==> src/rtl/uart_ctrl_if.sv <==
// uart_ctrl_if: frame request/done and received-byte handshake between uart_ctrl and the uart_tx/uart_rx cores
interface uart_ctrl_if #(parameter int DATA_WIDTH = 8);
  logic                  o_tx_start;
  logic [DATA_WIDTH-1:0] o_tx_byte;
  logic                  i_tx_done;
  logic                  i_rx_valid;
  logic [DATA_WIDTH-1:0] i_rx_byte;
  modport master (output o_tx_start, o_tx_byte, input i_tx_done, i_rx_valid, i_rx_byte);
  modport slave (input o_tx_start, o_tx_byte, output i_tx_done, i_rx_valid, i_rx_byte);
endinterface

==> src/rtl/uart_ctrl.sv <==
// uart_ctrl: debounced button/LED front end that sequences uart_tx frames and tallies uart_rx bytes
module uart_ctrl #(
  parameter int DATA_WIDTH      = 8,
  parameter int SW_WIDTH        = 4,
  parameter int DEBOUNCE_CYCLES = 1250000,
  parameter int STRETCH_CYCLES  = 12500000,
  parameter int GAP_CYCLES      = 125000,
  parameter int CNT_WIDTH       = 8
) (
  input  logic                  sysclk,
  input  logic                  rst_n,
  input  logic [3:0]            btn,
  input  logic [SW_WIDTH-1:0]   sw,
  uart_ctrl_if.master           bus,
  output logic                  o_rx_en,
  output logic [DATA_WIDTH-1:0] o_rx_last,
  output logic [CNT_WIDTH-1:0]  o_tx_count,
  output logic [CNT_WIDTH-1:0]  o_rx_count,
  output logic                  o_mode_rpt,
  output logic                  o_led5_r,
  output logic                  o_led5_g,
  output logic                  o_led5_b,
  output logic                  o_led6_r,
  output logic                  o_led6_g,
  output logic                  o_led6_b
);
  localparam int DB_W  = $clog2(DEBOUNCE_CYCLES + 1);
  localparam int GAP_W = $clog2(GAP_CYCLES + 1);
  localparam int ST_W  = $clog2(STRETCH_CYCLES + 1);
  typedef enum logic [1:0] {IDLE, START, WAIT, GAP} state_t;
  state_t           state;
  logic [3:0]       press;
  logic             tx_on, rx_on, tx_evt, rx_evt, gap_end, launch;
  logic [GAP_W-1:0] gap_cnt;
  logic [ST_W-1:0]  tx_st, rx_st;
  for (genvar b = 0; b < 4; b++) begin : g_db
    logic            s1, s2, lvl, p, flip;
    logic [DB_W-1:0] cnt;
    assign flip = s2 != lvl && cnt == DB_W'(DEBOUNCE_CYCLES - 1);
    assign press[b] = p;
    always_ff @(posedge sysclk or negedge rst_n)
      if (!rst_n) begin
        {s1, s2, lvl, p} <= '0;
        cnt <= '0;
      end else begin
        s1 <= btn[b];
        s2 <= s1;
        cnt <= (s2 == lvl || flip) ? '0 : cnt + 1'b1;
        lvl <= lvl ^ flip;
        p <= flip && s2;
      end
  end
  assign tx_evt  = state == WAIT && bus.i_tx_done;
  assign rx_evt  = bus.i_rx_valid && rx_on;
  assign gap_end = state == GAP && gap_cnt == GAP_W'(GAP_CYCLES);
  // one term covers both IDLE->START and GAP->START
  assign launch  = tx_on && (state == IDLE ? o_mode_rpt || press[1] : gap_end && o_mode_rpt);
  always_ff @(posedge sysclk or negedge rst_n)
    if (!rst_n) begin
      state <= IDLE;
      bus.o_tx_start <= 1'b0;
      bus.o_tx_byte <= '0;
      o_tx_count <= '0;
      gap_cnt <= '0;
      tx_on <= 1'b0;
      rx_on <= 1'b0;
      o_mode_rpt <= 1'b0;
    end else begin
      tx_on <= tx_on ^ press[2];
      rx_on <= rx_on ^ press[3];
      o_mode_rpt <= o_mode_rpt ^ press[0];
      bus.o_tx_start <= launch;
      if (launch) bus.o_tx_byte <= DATA_WIDTH'(sw);
      if (tx_evt) o_tx_count <= o_tx_count + 1'b1;
      gap_cnt <= state == GAP ? gap_cnt + 1'b1 : '0;
      state <= launch ? START :
               state == START ? WAIT :
               tx_evt ? (tx_on && o_mode_rpt ? GAP : IDLE) :
               gap_end ? IDLE : state;
    end
  always_ff @(posedge sysclk or negedge rst_n)
    if (!rst_n) begin
      o_rx_last <= '0;
      o_rx_count <= '0;
      tx_st <= '0;
      rx_st <= '0;
    end else begin
      if (rx_evt) o_rx_last <= bus.i_rx_byte;
      if (rx_evt) o_rx_count <= o_rx_count + 1'b1;
      tx_st <= tx_evt ? ST_W'(STRETCH_CYCLES) : tx_st != '0 ? tx_st - 1'b1 : '0;
      rx_st <= rx_evt ? ST_W'(STRETCH_CYCLES) : rx_st != '0 ? rx_st - 1'b1 : '0;
    end
  assign o_rx_en  = rx_on;
  assign o_led5_r = ~tx_on;
  assign o_led5_g = tx_on;
  assign o_led5_b = tx_st != '0;
  assign o_led6_r = ~rx_on;
  assign o_led6_g = rx_on;
  assign o_led6_b = rx_st != '0;
endmodule

==> src/flat_wrapper.sv <==
// flat-port wrapper written by rule: the top's interface ports become plain ports
module uart_ctrl_flat 
#(
  parameter int DATA_WIDTH      = 8,
  parameter int SW_WIDTH        = 4,
  parameter int DEBOUNCE_CYCLES = 1250000,
  parameter int STRETCH_CYCLES  = 12500000,
  parameter int GAP_CYCLES      = 125000,
  parameter int CNT_WIDTH       = 8
)
  (sysclk, rst_n, btn, sw, o_rx_en, o_rx_last, o_tx_count, o_rx_count, o_mode_rpt, o_led5_r, o_led5_g, o_led5_b, o_led6_r, o_led6_g, o_led6_b, bus_o_tx_start, bus_o_tx_byte, bus_i_tx_done, bus_i_rx_valid, bus_i_rx_byte);
  uart_ctrl_if #(.DATA_WIDTH(DATA_WIDTH)) bus_i ();
  input  logic sysclk;
  input  logic rst_n;
  input  logic [3:0] btn;
  input  logic [SW_WIDTH-1:0] sw;
  output logic o_rx_en;
  output logic [DATA_WIDTH-1:0] o_rx_last;
  output logic [CNT_WIDTH-1:0] o_tx_count;
  output logic [CNT_WIDTH-1:0] o_rx_count;
  output logic o_mode_rpt;
  output logic o_led5_r;
  output logic o_led5_g;
  output logic o_led5_b;
  output logic o_led6_r;
  output logic o_led6_g;
  output logic o_led6_b;
  output wire logic [$bits(bus_i.o_tx_start)-1:0] bus_o_tx_start;
  output wire logic [$bits(bus_i.o_tx_byte)-1:0] bus_o_tx_byte;
  input wire logic [$bits(bus_i.i_tx_done)-1:0] bus_i_tx_done;
  input wire logic [$bits(bus_i.i_rx_valid)-1:0] bus_i_rx_valid;
  input wire logic [$bits(bus_i.i_rx_byte)-1:0] bus_i_rx_byte;
  assign bus_o_tx_start = bus_i.o_tx_start;
  assign bus_o_tx_byte = bus_i.o_tx_byte;
  assign bus_i.i_tx_done = bus_i_tx_done;
  assign bus_i.i_rx_valid = bus_i_rx_valid;
  assign bus_i.i_rx_byte = bus_i_rx_byte;
  uart_ctrl #(.DATA_WIDTH(DATA_WIDTH), .SW_WIDTH(SW_WIDTH), .DEBOUNCE_CYCLES(DEBOUNCE_CYCLES), .STRETCH_CYCLES(STRETCH_CYCLES), .GAP_CYCLES(GAP_CYCLES), .CNT_WIDTH(CNT_WIDTH)) u_core (.sysclk(sysclk), .rst_n(rst_n), .btn(btn), .sw(sw), .bus(bus_i), .o_rx_en(o_rx_en), .o_rx_last(o_rx_last), .o_tx_count(o_tx_count), .o_rx_count(o_rx_count), .o_mode_rpt(o_mode_rpt), .o_led5_r(o_led5_r), .o_led5_g(o_led5_g), .o_led5_b(o_led5_b), .o_led6_r(o_led6_r), .o_led6_g(o_led6_g), .o_led6_b(o_led6_b));
endmodule
==> config.mk <==
export PLATFORM = asap7
export DESIGN_NAME = uart_ctrl_flat
export DESIGN_NICKNAME = d
export VERILOG_FILES = /design/src/rtl/uart_ctrl_if.sv /design/src/rtl/uart_ctrl.sv /design/src/flat_wrapper.sv
export SDC_FILE = /design/constraint.sdc
export NUM_CORES = 1
export LEC_CHECK = 0
export BUFFER_PORTS_ARGS = -buffer_cell BUFx2_ASAP7_75t_R
export CAP_MARGIN = 5
export CELL_PAD_IN_SITES_DETAIL_PLACEMENT = 0
export CELL_PAD_IN_SITES_GLOBAL_PLACEMENT = 1
export CORE_ASPECT_RATIO = 1.4
export CORE_UTILIZATION = 45
export CORNER = TC
export CTS_CLUSTER_DIAMETER = 25
export DETAILED_ROUTE_END_ITERATION = 6
export HOLD_SLACK_MARGIN = 8.0
export PLACE_DENSITY_LB_ADDON = 0.1
export SLEW_MARGIN = 25
export SYNTH_ARGS = -nofsm -noshare
export SYNTH_HDL_FRONTEND = slang
export SYNTH_SLANG_ARGS = --single-unit
==> constraint.sdc <==
# times in ps, capacitances in fF
create_clock -name sysclk -period 807 [get_ports sysclk]
set_input_delay 40.35 -clock sysclk [delete_from_list [all_inputs] [get_ports sysclk]]
set_output_delay 40.35 -clock sysclk [all_outputs]
set_load 0.5 [all_outputs]
==> results of run 1 <==
-- state kept, by name, summed over array words and instances, names as in the netlist, 2 cells and up --
| signal | flops |
|---|---|
| u_core.bus.o_tx_byte | 4 |
| u_core.g_db.cnt | 84 |
| u_core.g_db.lvl | 4 |
| u_core.g_db.p | 4 |
| u_core.g_db.s1 | 4 |
| u_core.g_db.s2 | 4 |
| u_core.gap_cnt | 17 |
| u_core.o_rx_count | 8 |
| u_core.o_rx_last | 8 |
| u_core.o_tx_count | 8 |
| u_core.rx_st | 24 |
| u_core.state | 2 |
| u_core.tx_st | 24 |
-- worst paths after layout --
| kind | startpoint | to | slack, ps |
|---|---|---|---|
| worst max-delay path | u_core.tx_st[0] | o_led5_b | 369 |
| worst min-delay path | bus_i_rx_valid | u_core.rx_st[23] | 15 |
| worst max register to register | u_core.tx_st[0] | u_core.tx_st[8] | 452 |
| worst min register to register | u_core.g_db[0].s1 | u_core.g_db[0].s2 | 43 |
| max in group asynchronous | rst_n | u_core.gap_cnt[10] | 666 |
| min in group asynchronous | rst_n | u_core.o_rx_last[6] | 20 |
-- cell usage in the layout, fill, tap and decap left out, drive strengths merged, types with 23 or more instances in the layout --
cell / n
AND2: 42
AND3: 113
AND4: 29
AO21: 34
BUF: 138
DFFASRHQN: 199
INV: 69
NAND2: 77
NOR2: 23
OA21: 24
OAI21: 24
OR2: 29
OR3: 56
OR4: 26
TIEHI: 199
XNOR2: 40
XOR2: 25
-- cell type report --
cell class | instances | area (µm²) | area share
Tie cell | 203 | 8.879 | 0.05353
Sequential cell | 199 | 75.44 | 0.4548
Inverter | 65 | 2.843 | 0.01714
Clock buffer | 27 | 5.088 | 0.03068
Timing Repair Buffer | 111 | 8.311 | 0.05010
Multi-Input combinational cell | 589 | 60.52 | 0.3649
Clock inverter | 4 | 0.3062 | 0.001846
Tap cell | 154 | 4.491 | 0.02707
-- synthesized netlist by cell type, types with 11 or more instances --
cell type / count / share of area
AND2x2: 40 / 0.025
AND3x1: 111 / 0.069
AND4x1: 29 / 0.021
AND5x1: 11 / 0.0091
AO21x1: 34 / 0.021
BUFx2: 19 / 0.0098
DFFASRHQNx1: 199 / 0.53
INVx1: 65 / 0.020
NAND2x1: 76 / 0.047
NOR2x1: 23 / 0.014
OA21x2: 24 / 0.017
OAI21x1: 24 / 0.020
OR2x2: 27 / 0.017
OR3x1: 54 / 0.033
OR4x1: 23 / 0.017
OR5x1: 17 / 0.014
XNOR2x2: 40 / 0.045
XOR2x2: 25 / 0.028
-- layer usage --
| layer | routed length (µm) | GRT usage |
|---|---|---|
| M6 | 0 | 0 |
| M5 | 59 | 0.02394 |
| M3 | 1299 | 0.1653 |
| M2 | 888 | 0.1636 |
| M7 | 0 | 0 |
| M4 | 125 | 0.01633 |
-- tightest hold or removal path: cells and delay by family --
kind | cells | cell delay (ps)
simple gates | 2 | 50
buf+inv | 1 | 25
-- logic make-up (layout without fill, tap and decap cells) --
| family | count (synthesis) | after routing |
|---|---|---|
| AO/OA/AOI/OAI | 97 | 97 |
| XOR/XNOR | 65 | 65 |
| buffers and inverters | 94 | 207 |
| flip-flops | 199 | 199 |
| other | 2 | 203 |
| AND/OR/NAND/NOR | 427 | 427 |
-- metrics by stage --
stage | setup slack (ps) | hold slack, ps
detailed placement | 454.9 | 45.84
floorplan | 478.8 | 19.19
global placement | 458.9 | 45.83
CTS | 362.9 | 8.683
finish | 368.7 | 14.99
global route | 350.5 | 8.802
-- power by group --
group / internal (mW) / switching, mW / leakage, nW
registers: 0.185 / 0.00251 / 31.4
clock network: 0.130 / 0.101 / 7.82
logic: 0.00785 / 0.0173 / 82.7
==> results.sh, run 1 <==
export IMPL_status="complete, but fails checks"
export IMPL_violations="max-slew violations"
export IMPL_skew_ps=7.133
export IMPL_crit_path_frequent_cell="AND5x2"
export IMPL_initialDrtViolationCount=111
export IMPL_crit_family="simple AND/OR/NAND/NOR gates"
export IMPL_grt_pass1_wl_mm=3.910
export IMPL_track_usage=0.07581
export IMPL_required_ps=767
export IMPL_syn_cell_area_um2=141.4
export IMPL_cts_tree="done"
export IMPL_hold_viol=0
export IMPL_timing_fmax_ghz=2.282
export IMPL_ir_drop_v=0.001386
export IMPL_finalCritPeriodShare=0.5431
export IMPL_power_leakage_nw=122.0
export IMPL_max_slew_margin_rel=-0.06466
export IMPL_maxCapViolCount=0
export IMPL_yosys_register_bits=199
export IMPL_cts_max_path_buffers=2
export IMPL_die_x_um=16.98
export IMPL_period_minus_slack_ps=438.3
export IMPL_synth_fa_ha_area_frac=0
export IMPL_syn_to_final_growth_pct=17.33
export IMPL_layout_drive_gt1_share=0.2638
export IMPL_power_density_nw_per_um2=2676
export IMPL_synth_cell_type_count=35
export IMPL_ys_flop_type="DFFASRHQNx1"
export IMPL_io_buffers=56
export IMPL_initial_core_util=0.4563
export IMPL_tightest_slew_ps=340.7
export IMPL_fin_nets=1206
export IMPL_holdPathStages=3
export IMPL_path_buf_inv=1
export IMPL_drt_wl_total_mm=2.373
export IMPL_h_tree_depth=4
export IMPL_setup_viol=0
export IMPL_dp_hpwl_mm=1.615
export IMPL_setup_tns_ps=0
export IMPL_core_um2=309.9
export IMPL_rsz0062_at_grt="false"
export IMPL_fp_dieArea_um2=390.1
export IMPL_yosysWarnings=1
export IMPL_num_io_pins=61
export IMPL_dp_cells=1267
export IMPL_clkTransAtPathRegs_ps=17
export IMPL_dr_pass1_iters=4
export IMPL_fin_cells=1352
export IMPL_cts_hold_buffers=54
export IMPL_gr_total_overflow=0
export IMPL_synth_comb_area_leader="simple AND/OR/NAND/NOR gates"
export IMPL_min_path_type="in -> reg"
export IMPL_routed_via_density=6.616
export IMPL_dieHeight_um=22.97
export IMPL_placed_area_um2=156.4
export IMPL_grt_max_degree=106
export IMPL_routabilityCongestion=0.5288
export IMPL_synthArstFlopShare=1.000
export IMPL_fin_util=0.5353
export IMPL_wl_per_cell_um=1.755
export IMPL_drtAntennaViolNets=0
export IMPL_synthXorXnorAreaFrac=0.07373
export IMPL_clkSinkCount=199
export IMPL_postLayoutCellArea_um2=165.9
export IMPL_cp_cell_sequence="AND5x2 -> AND5x2 -> AND4x1 -> NAND2x2 -> BUFx2"
export IMPL_end_kind="output port"
export IMPL_synth_simple_area_share=0.2829
export IMPL_insertion_delay_ps=89
export IMPL_synth_avg_cell_area_um2=0.1599
export IMPL_arrival_ps=398
export IMPL_crit_slowest_cell="DFFASRHQNx1"
export IMPL_crit_type="reg -> out"
export IMPL_drc_errors=0
export IMPL_yosysSeqAreaShare=0.5336
export IMPL_cts_setup_buffers=0
export IMPL_numCtsBuffers=17
export IMPL_via_count=8945
export IMPL_drv_slew=46
export IMPL_rows=77
export IMPL_grt_pass1_vias=8328
export IMPL_cts_root_buf="BUFx4"
export IMPL_antenna_cells=0
export IMPL_synth_cells=884
export IMPL_synth_compound_area_share=0.07147
export IMPL_crit_cells=5
export IMPL_nFillCells=1643
export IMPL_crit_path_start_kind="flop"
export IMPL_max_stage_delay_ps=77
export IMPL_rr_worst_depth=5
export IMPL_power_uw=443.8
export IMPL_cp_max_fo=10
No activity file was read; power rests on OpenSTA's default activity.
==> run 2, diff against run 1 <==
Clock period 807 ps to 460 ps, I/O delays scaled along.
==> run 2 against run 1 <==
  * The flow now finishes without violations
  * Setup slack got worse by 330 ps
  * Combinational power increased by 84%
  * Clock skew increased by 2.1 ps
  * Sequential share of layout area decreased by 0.42 points
  * Largest power group unchanged
  * Register-to-register slack got worse by 350 ps
  * Worst hold slack got worse by 1.6 ps
  * Sequential power increased by 75%
  * Flip-flop and latch count unchanged
  * Die area unchanged
==> results.sh, run 2 (synthesized netlist as in run 1, its figures left out) <==
export IMPL_ir_drop_v=0.002167
export IMPL_setup_tns_ps=0
export IMPL_fin_hold_ws_ps=13.39
export IMPL_numCtsBuffers=17
export IMPL_crit_type="reg -> out"
export IMPL_dieHeight_um=22.97
export IMPL_rsz0062_at_grt="false"
export IMPL_rr_worst_depth=5
export IMPL_nFillCells=1675
export IMPL_largest_reg_flops=84
export IMPL_gr_total_overflow=0
export IMPL_end_kind="output port"
export IMPL_dp_hpwl_mm=1.644
export IMPL_cts_setup_buffers=0
export IMPL_die_x_um=16.98
export IMPL_fin_nets=1230
export IMPL_hold_viol=0
export IMPL_multi_input_area_um2=60.52
export IMPL_cts_max_path_buffers=2
export IMPL_grt_pass1_wl_mm=3.979
export IMPL_fin_util=0.5403
export IMPL_final_cell_mix="199 x DFFASRHQNx1, 199 x TIEHIx1, 129 x BUFx2"
export IMPL_tightest_slew_ps=162.3
export IMPL_crit_slowest_cell="DFFASRHQNx1"
export IMPL_max_stage_delay_ps=77
export IMPL_via_count=9091
export IMPL_dp_cells=1271
export IMPL_required_ps=437
export IMPL_crit_path_start_kind="flop"
export IMPL_crit_path_frequent_cell="AND5x2"
export IMPL_timing_fmax_ghz=2.350
export IMPL_drv_slew=0
export IMPL_largest_registers="u_core.g_db.cnt (84), u_core.rx_st (24), u_core.tx_st (24)"
export IMPL_initialDrtViolationCount=163
export IMPL_syn_to_final_growth_pct=18.42
export IMPL_regArea_um2=75.44
export IMPL_min_from="bus_i_rx_valid"
export IMPL_fp_dieArea_um2=390.1
export IMPL_r2r_start="u_core.tx_st[0]"
export IMPL_cp_max_fo=10
export IMPL_worstReg2RegEnd="u_core.tx_st[1]"
export IMPL_layout_drive_gt1_share=0.2788
export IMPL_num_io_pins=61
export IMPL_finalCritPeriodShare=0.9253
export IMPL_r2r_setup_slack_ps=102
export IMPL_dr_pass1_iters=3
export IMPL_power_leakage_nw=123.8
export IMPL_max_slew_margin_rel=0.4929
export IMPL_min_path_type="in -> reg"
export IMPL_core_um2=309.9
export IMPL_status="finished clean"
export IMPL_holdPathStages=4
export IMPL_io_buffers=56
export IMPL_grt_max_degree=80
export IMPL_track_usage=0.07698
export IMPL_cts_root_buf="BUFx4"
export IMPL_initial_core_util=0.4563
export IMPL_drtAntennaViolNets=0
export IMPL_skew_ps=9.199
export IMPL_hold_path_endpoint="u_core.rx_st[23]"
export IMPL_regMostFlops="u_core.g_db.cnt"
export IMPL_antenna_cells=0
export IMPL_rows=77
export IMPL_routed_via_density=6.602
export IMPL_wl_per_cell_um=1.752
export IMPL_cp_cell_sequence="AND5x2 -> AND5x2 -> AND4x1 -> NAND2x2 -> BUFx2"
export IMPL_routabilityCongestion=0.5304
export IMPL_clkTransAtPathRegs_ps=18
export IMPL_maxCapViolCount=0
export IMPL_drt_wl_total_mm=2.413
export IMPL_fin_cells=1377
export IMPL_power_density_nw_per_um2=4454
export IMPL_arrival_ps=403
export IMPL_setup_viol=0
export IMPL_drc_errors=0
export IMPL_h_tree_depth=4
export IMPL_insertion_delay_ps=91
export IMPL_period_minus_slack_ps=425.6
export IMPL_clkSinkCount=199
export IMPL_grt_pass1_vias=8631
export IMPL_cts_tree="done"
-- run 2: cell count changes in the layout (fill, tap and decap cells not counted), sizes merged --
cell / delta
INV: +8
CKINVDC: +1
BUF: +16
-- run 2: metrics by stage --
stage	power [mW]	setup WS (ps)	area, µm²
after floorplan	0.3615	131.8	150.2
after global placement	0.3758	111.7	156.9
after detailed placement	0.3760	109.7	156.9
after CTS	0.7541	31.39	167.3
after global routing	0.7726	17.06	167.4
final	0.7457	34.38	167.4
-- run 2: per-layer routing --
metal | GRT usage | wire length [µm] | vias to the layer above
M2 | 0.1627 | 902 | 5231
M5 | 0.02240 | 57 | 0
M7 | 0 | 0 | -
M3 | 0.1687 | 1319 | 307
M1 | - | - | 3493
M4 | 0.02080 | 133 | 60
M6 | 0 | 0 | 0
-- run 2: final cells by class --
class / instances / share of cell area
flip-flops and latches: 199 / 0.4506
multi-input cells: 589 / 0.3615
repair buffers: 135 / 0.06113
tie cells: 203 / 0.05303
well taps: 154 / 0.02682
clock buffers: 19 / 0.02160
inverters: 65 / 0.01698
clock inverters: 13 / 0.008360
-- run 2: repair_timing --
item	CTS	global route
endpoints found under the setup margin	0	0
hold endpoints to repair	109	31
hold buffers	72	2
-- run 2: worst max-delay path by stage --
| stage | startpoint | endpoint | cells after the start |
|---|---|---|---|
| 2_1_floorplan | u_core.g_db[0].cnt[0] | u_core.g_db[0].cnt[19] | 6 |
| 3_3_place_gp | u_core.tx_st[0] | u_core.tx_st[8] | 5 |
| 3_5_place_dp | u_core.tx_st[0] | u_core.tx_st[8] | 5 |
| 4_1_cts | u_core.tx_st[0] | o_led5_b | 5 |
| 5_1_grt | u_core.tx_st[0] | o_led5_b | 5 |
| 6_report | u_core.tx_st[0] | o_led5_b | 5 |
-- run 2: power breakdown --
group / leakage, nW / switching (mW) / internal, mW
Sequential: 31.4 / 0.00444 / 0.324
Clock: 6.76 / 0.194 / 0.176
Combinational: 85.6 / 0.0309 / 0.0154
Total: 124 / 0.230 / 0.516
-- run 2: critical path: cells and delay by family, from the launching register on --
family	cells	cell delay [ps]
buffers and inverters	1	28
DFF	1	77
and+or+nand+nor	4	206
==> run 3, diff against run 2 <==
Settings changed: PLACE_DENSITY set to 0.78, PLACE_DENSITY_LB_ADDON 0.1 to not set.
==> run 3 against run 2 <==
  * Die area unchanged
  * Largest power group unchanged
  * Clock skew down 3.2 ps
  * Design area about the same
  * Utilization about the same
  * Non-clock buffer count down 5
  * Clock power up 12%
  * Critical path depth unchanged
==> results.sh, run 3 (synthesized netlist as in run 1, its figures left out) <==
export IMPL_status="finished clean"
export IMPL_hold_viol=0
export IMPL_layout_drive_gt1_share=0.2759
export IMPL_routabilityCongestion=0.5478
export IMPL_setup_viol=0
export IMPL_crit_path_frequent_cell="AND5x2"
export IMPL_rsz0062_at_grt="false"
export IMPL_regMostFlops="u_core.g_db.cnt"
export IMPL_power_uw=788.1
export IMPL_dr_pass1_iters=3
export IMPL_grt_pass1_wl_mm=4.124
export IMPL_placed_area_um2=156.8
export IMPL_num_io_pins=61
export IMPL_fin_cells=1372
export IMPL_initial_core_util=0.4563
export IMPL_clkTransAtPathRegs_ps=19
export IMPL_initialDrtViolationCount=214
export IMPL_setup_ws_ps=36.31
export IMPL_fin_nets=1225
export IMPL_dp_slack_ps=111.0
export IMPL_period_minus_slack_ps=423.7
export IMPL_antenna_cells=0
export IMPL_cts_max_path_buffers=2
export IMPL_finalCritPeriodShare=0.9211
export IMPL_maxCapViolCount=0
export IMPL_path_buf_inv=1
export IMPL_max_slew_margin_rel=0.4490
export IMPL_power_leakage_nw=124.6
export IMPL_clkSinkCount=199
export IMPL_fp_dieArea_um2=390.1
export IMPL_gr_total_overflow=0
export IMPL_largest_registers="u_core.g_db.cnt (84), u_core.rx_st (24), u_core.tx_st (24)"
export IMPL_routed_via_density=6.726
export IMPL_ir_drop_v=0.003061
export IMPL_drc_errors=0
export IMPL_syn_to_final_growth_pct=18.49
export IMPL_fin_util=0.5407
export IMPL_cts_tree="done"
export IMPL_power_density_nw_per_um2=4704
export IMPL_wl_per_cell_um=1.805
export IMPL_via_count=9228
export IMPL_drv_slew=0
export IMPL_dp_cells=1270
export IMPL_required_ps=437
export IMPL_crit_type="reg -> out"
export IMPL_io_buffers=56
export IMPL_min_path_type="in -> async"
export IMPL_final_cell_mix="199 x DFFASRHQNx1, 199 x TIEHIx1, 124 x BUFx2"
export IMPL_skew_ps=5.989
export IMPL_tightest_slew_ps=176.3
export IMPL_rows=77
export IMPL_crit_slowest_cell="DFFASRHQNx1"
export IMPL_numCtsBuffers=17
export IMPL_crit_family="simple AND/OR/NAND/NOR gates"
export IMPL_cts_root_buf="BUFx4"
export IMPL_largest_reg_flops=84
export IMPL_die_x_um=16.98
export IMPL_insertion_delay_ps=88
export IMPL_grt_max_degree=91
export IMPL_drt_wl_total_mm=2.477
export IMPL_grt_pass1_vias=8728
export IMPL_cp_max_fo=10
export IMPL_cp_cell_sequence="AND5x2 -> AND5x2 -> AND4x1 -> NAND2x2 -> BUFx2"
export IMPL_setup_tns_ps=0
export IMPL_arrival_ps=401
export IMPL_drtAntennaViolNets=0
export IMPL_h_tree_depth=4
export IMPL_crit_cells=5
export IMPL_fin_hold_ws_ps=7.109
export IMPL_end_kind="output port"
export IMPL_postLayoutCellArea_um2=167.5
export IMPL_dp_hpwl_mm=1.691
export IMPL_track_usage=0.07970
export IMPL_dieHeight_um=22.97
export IMPL_r2r_setup_slack_ps=107
export IMPL_core_um2=309.9
export IMPL_max_stage_delay_ps=77
export IMPL_rr_worst_depth=5
export IMPL_crit_path_start_kind="flop"
export IMPL_timing_fmax_ghz=2.360
## run 3: worst reg2reg max path: cells and delay by family, from the launching register on
kind | cells | stage delay, ps
XOR/XNOR | 1 | 41
flip-flops | 1 | 77
AND/OR/NAND/NOR | 4 | 217
## run 3: path summary, 6_finish.rpt
path | start | end
max in group asynchronous | rst_n | u_core.bus.o_tx_byte[2]
hold reg to reg | u_core.g_db[1].s1 | u_core.g_db[1].s2
setup / recovery | u_core.tx_st[0] | o_led5_b
min in group sysclk | bus_i_tx_done | u_core.tx_st[23]
setup reg to reg | u_core.g_db[3].cnt[0] | u_core.g_db[3].cnt[19]
hold / removal | rst_n | u_core.tx_st[7]
## run 3: timing repair
| action | CTS | global route |
|---|---|---|
| hold endpoints to repair | 109 | 1 |
| hold buffers | 69 | 1 |
| setup buffers | 0 | 0 |
| endpoints found under the setup margin | 0 | 0 |
## run 3: final cells by class
cell class              count  area (µm²)
fillers                  1627       142.3
flip-flops and latches    199       75.44
multi-input cells         589       60.52
repair buffers            130       9.798
tie cells                 203       8.879
clock buffers              25       4.943
well taps                 154       4.491
inverters                  65       2.843
clock inverters             7      0.6124
## run 3: where the power goes
part	switching [mW]	internal, mW
Combinational	0.0308	0.0148
Clock	0.185	0.228
Sequential	0.00449	0.325
## run 3: layer usage
metal	track usage	routed length [µm]	vias up
M3	0.1686	1313	372
M1	-	-	3483
M2	0.1766	949	5342
M5	0.02005	42	0
M7	0	0	-
M6	0	0	0
M4	0.02445	172	31
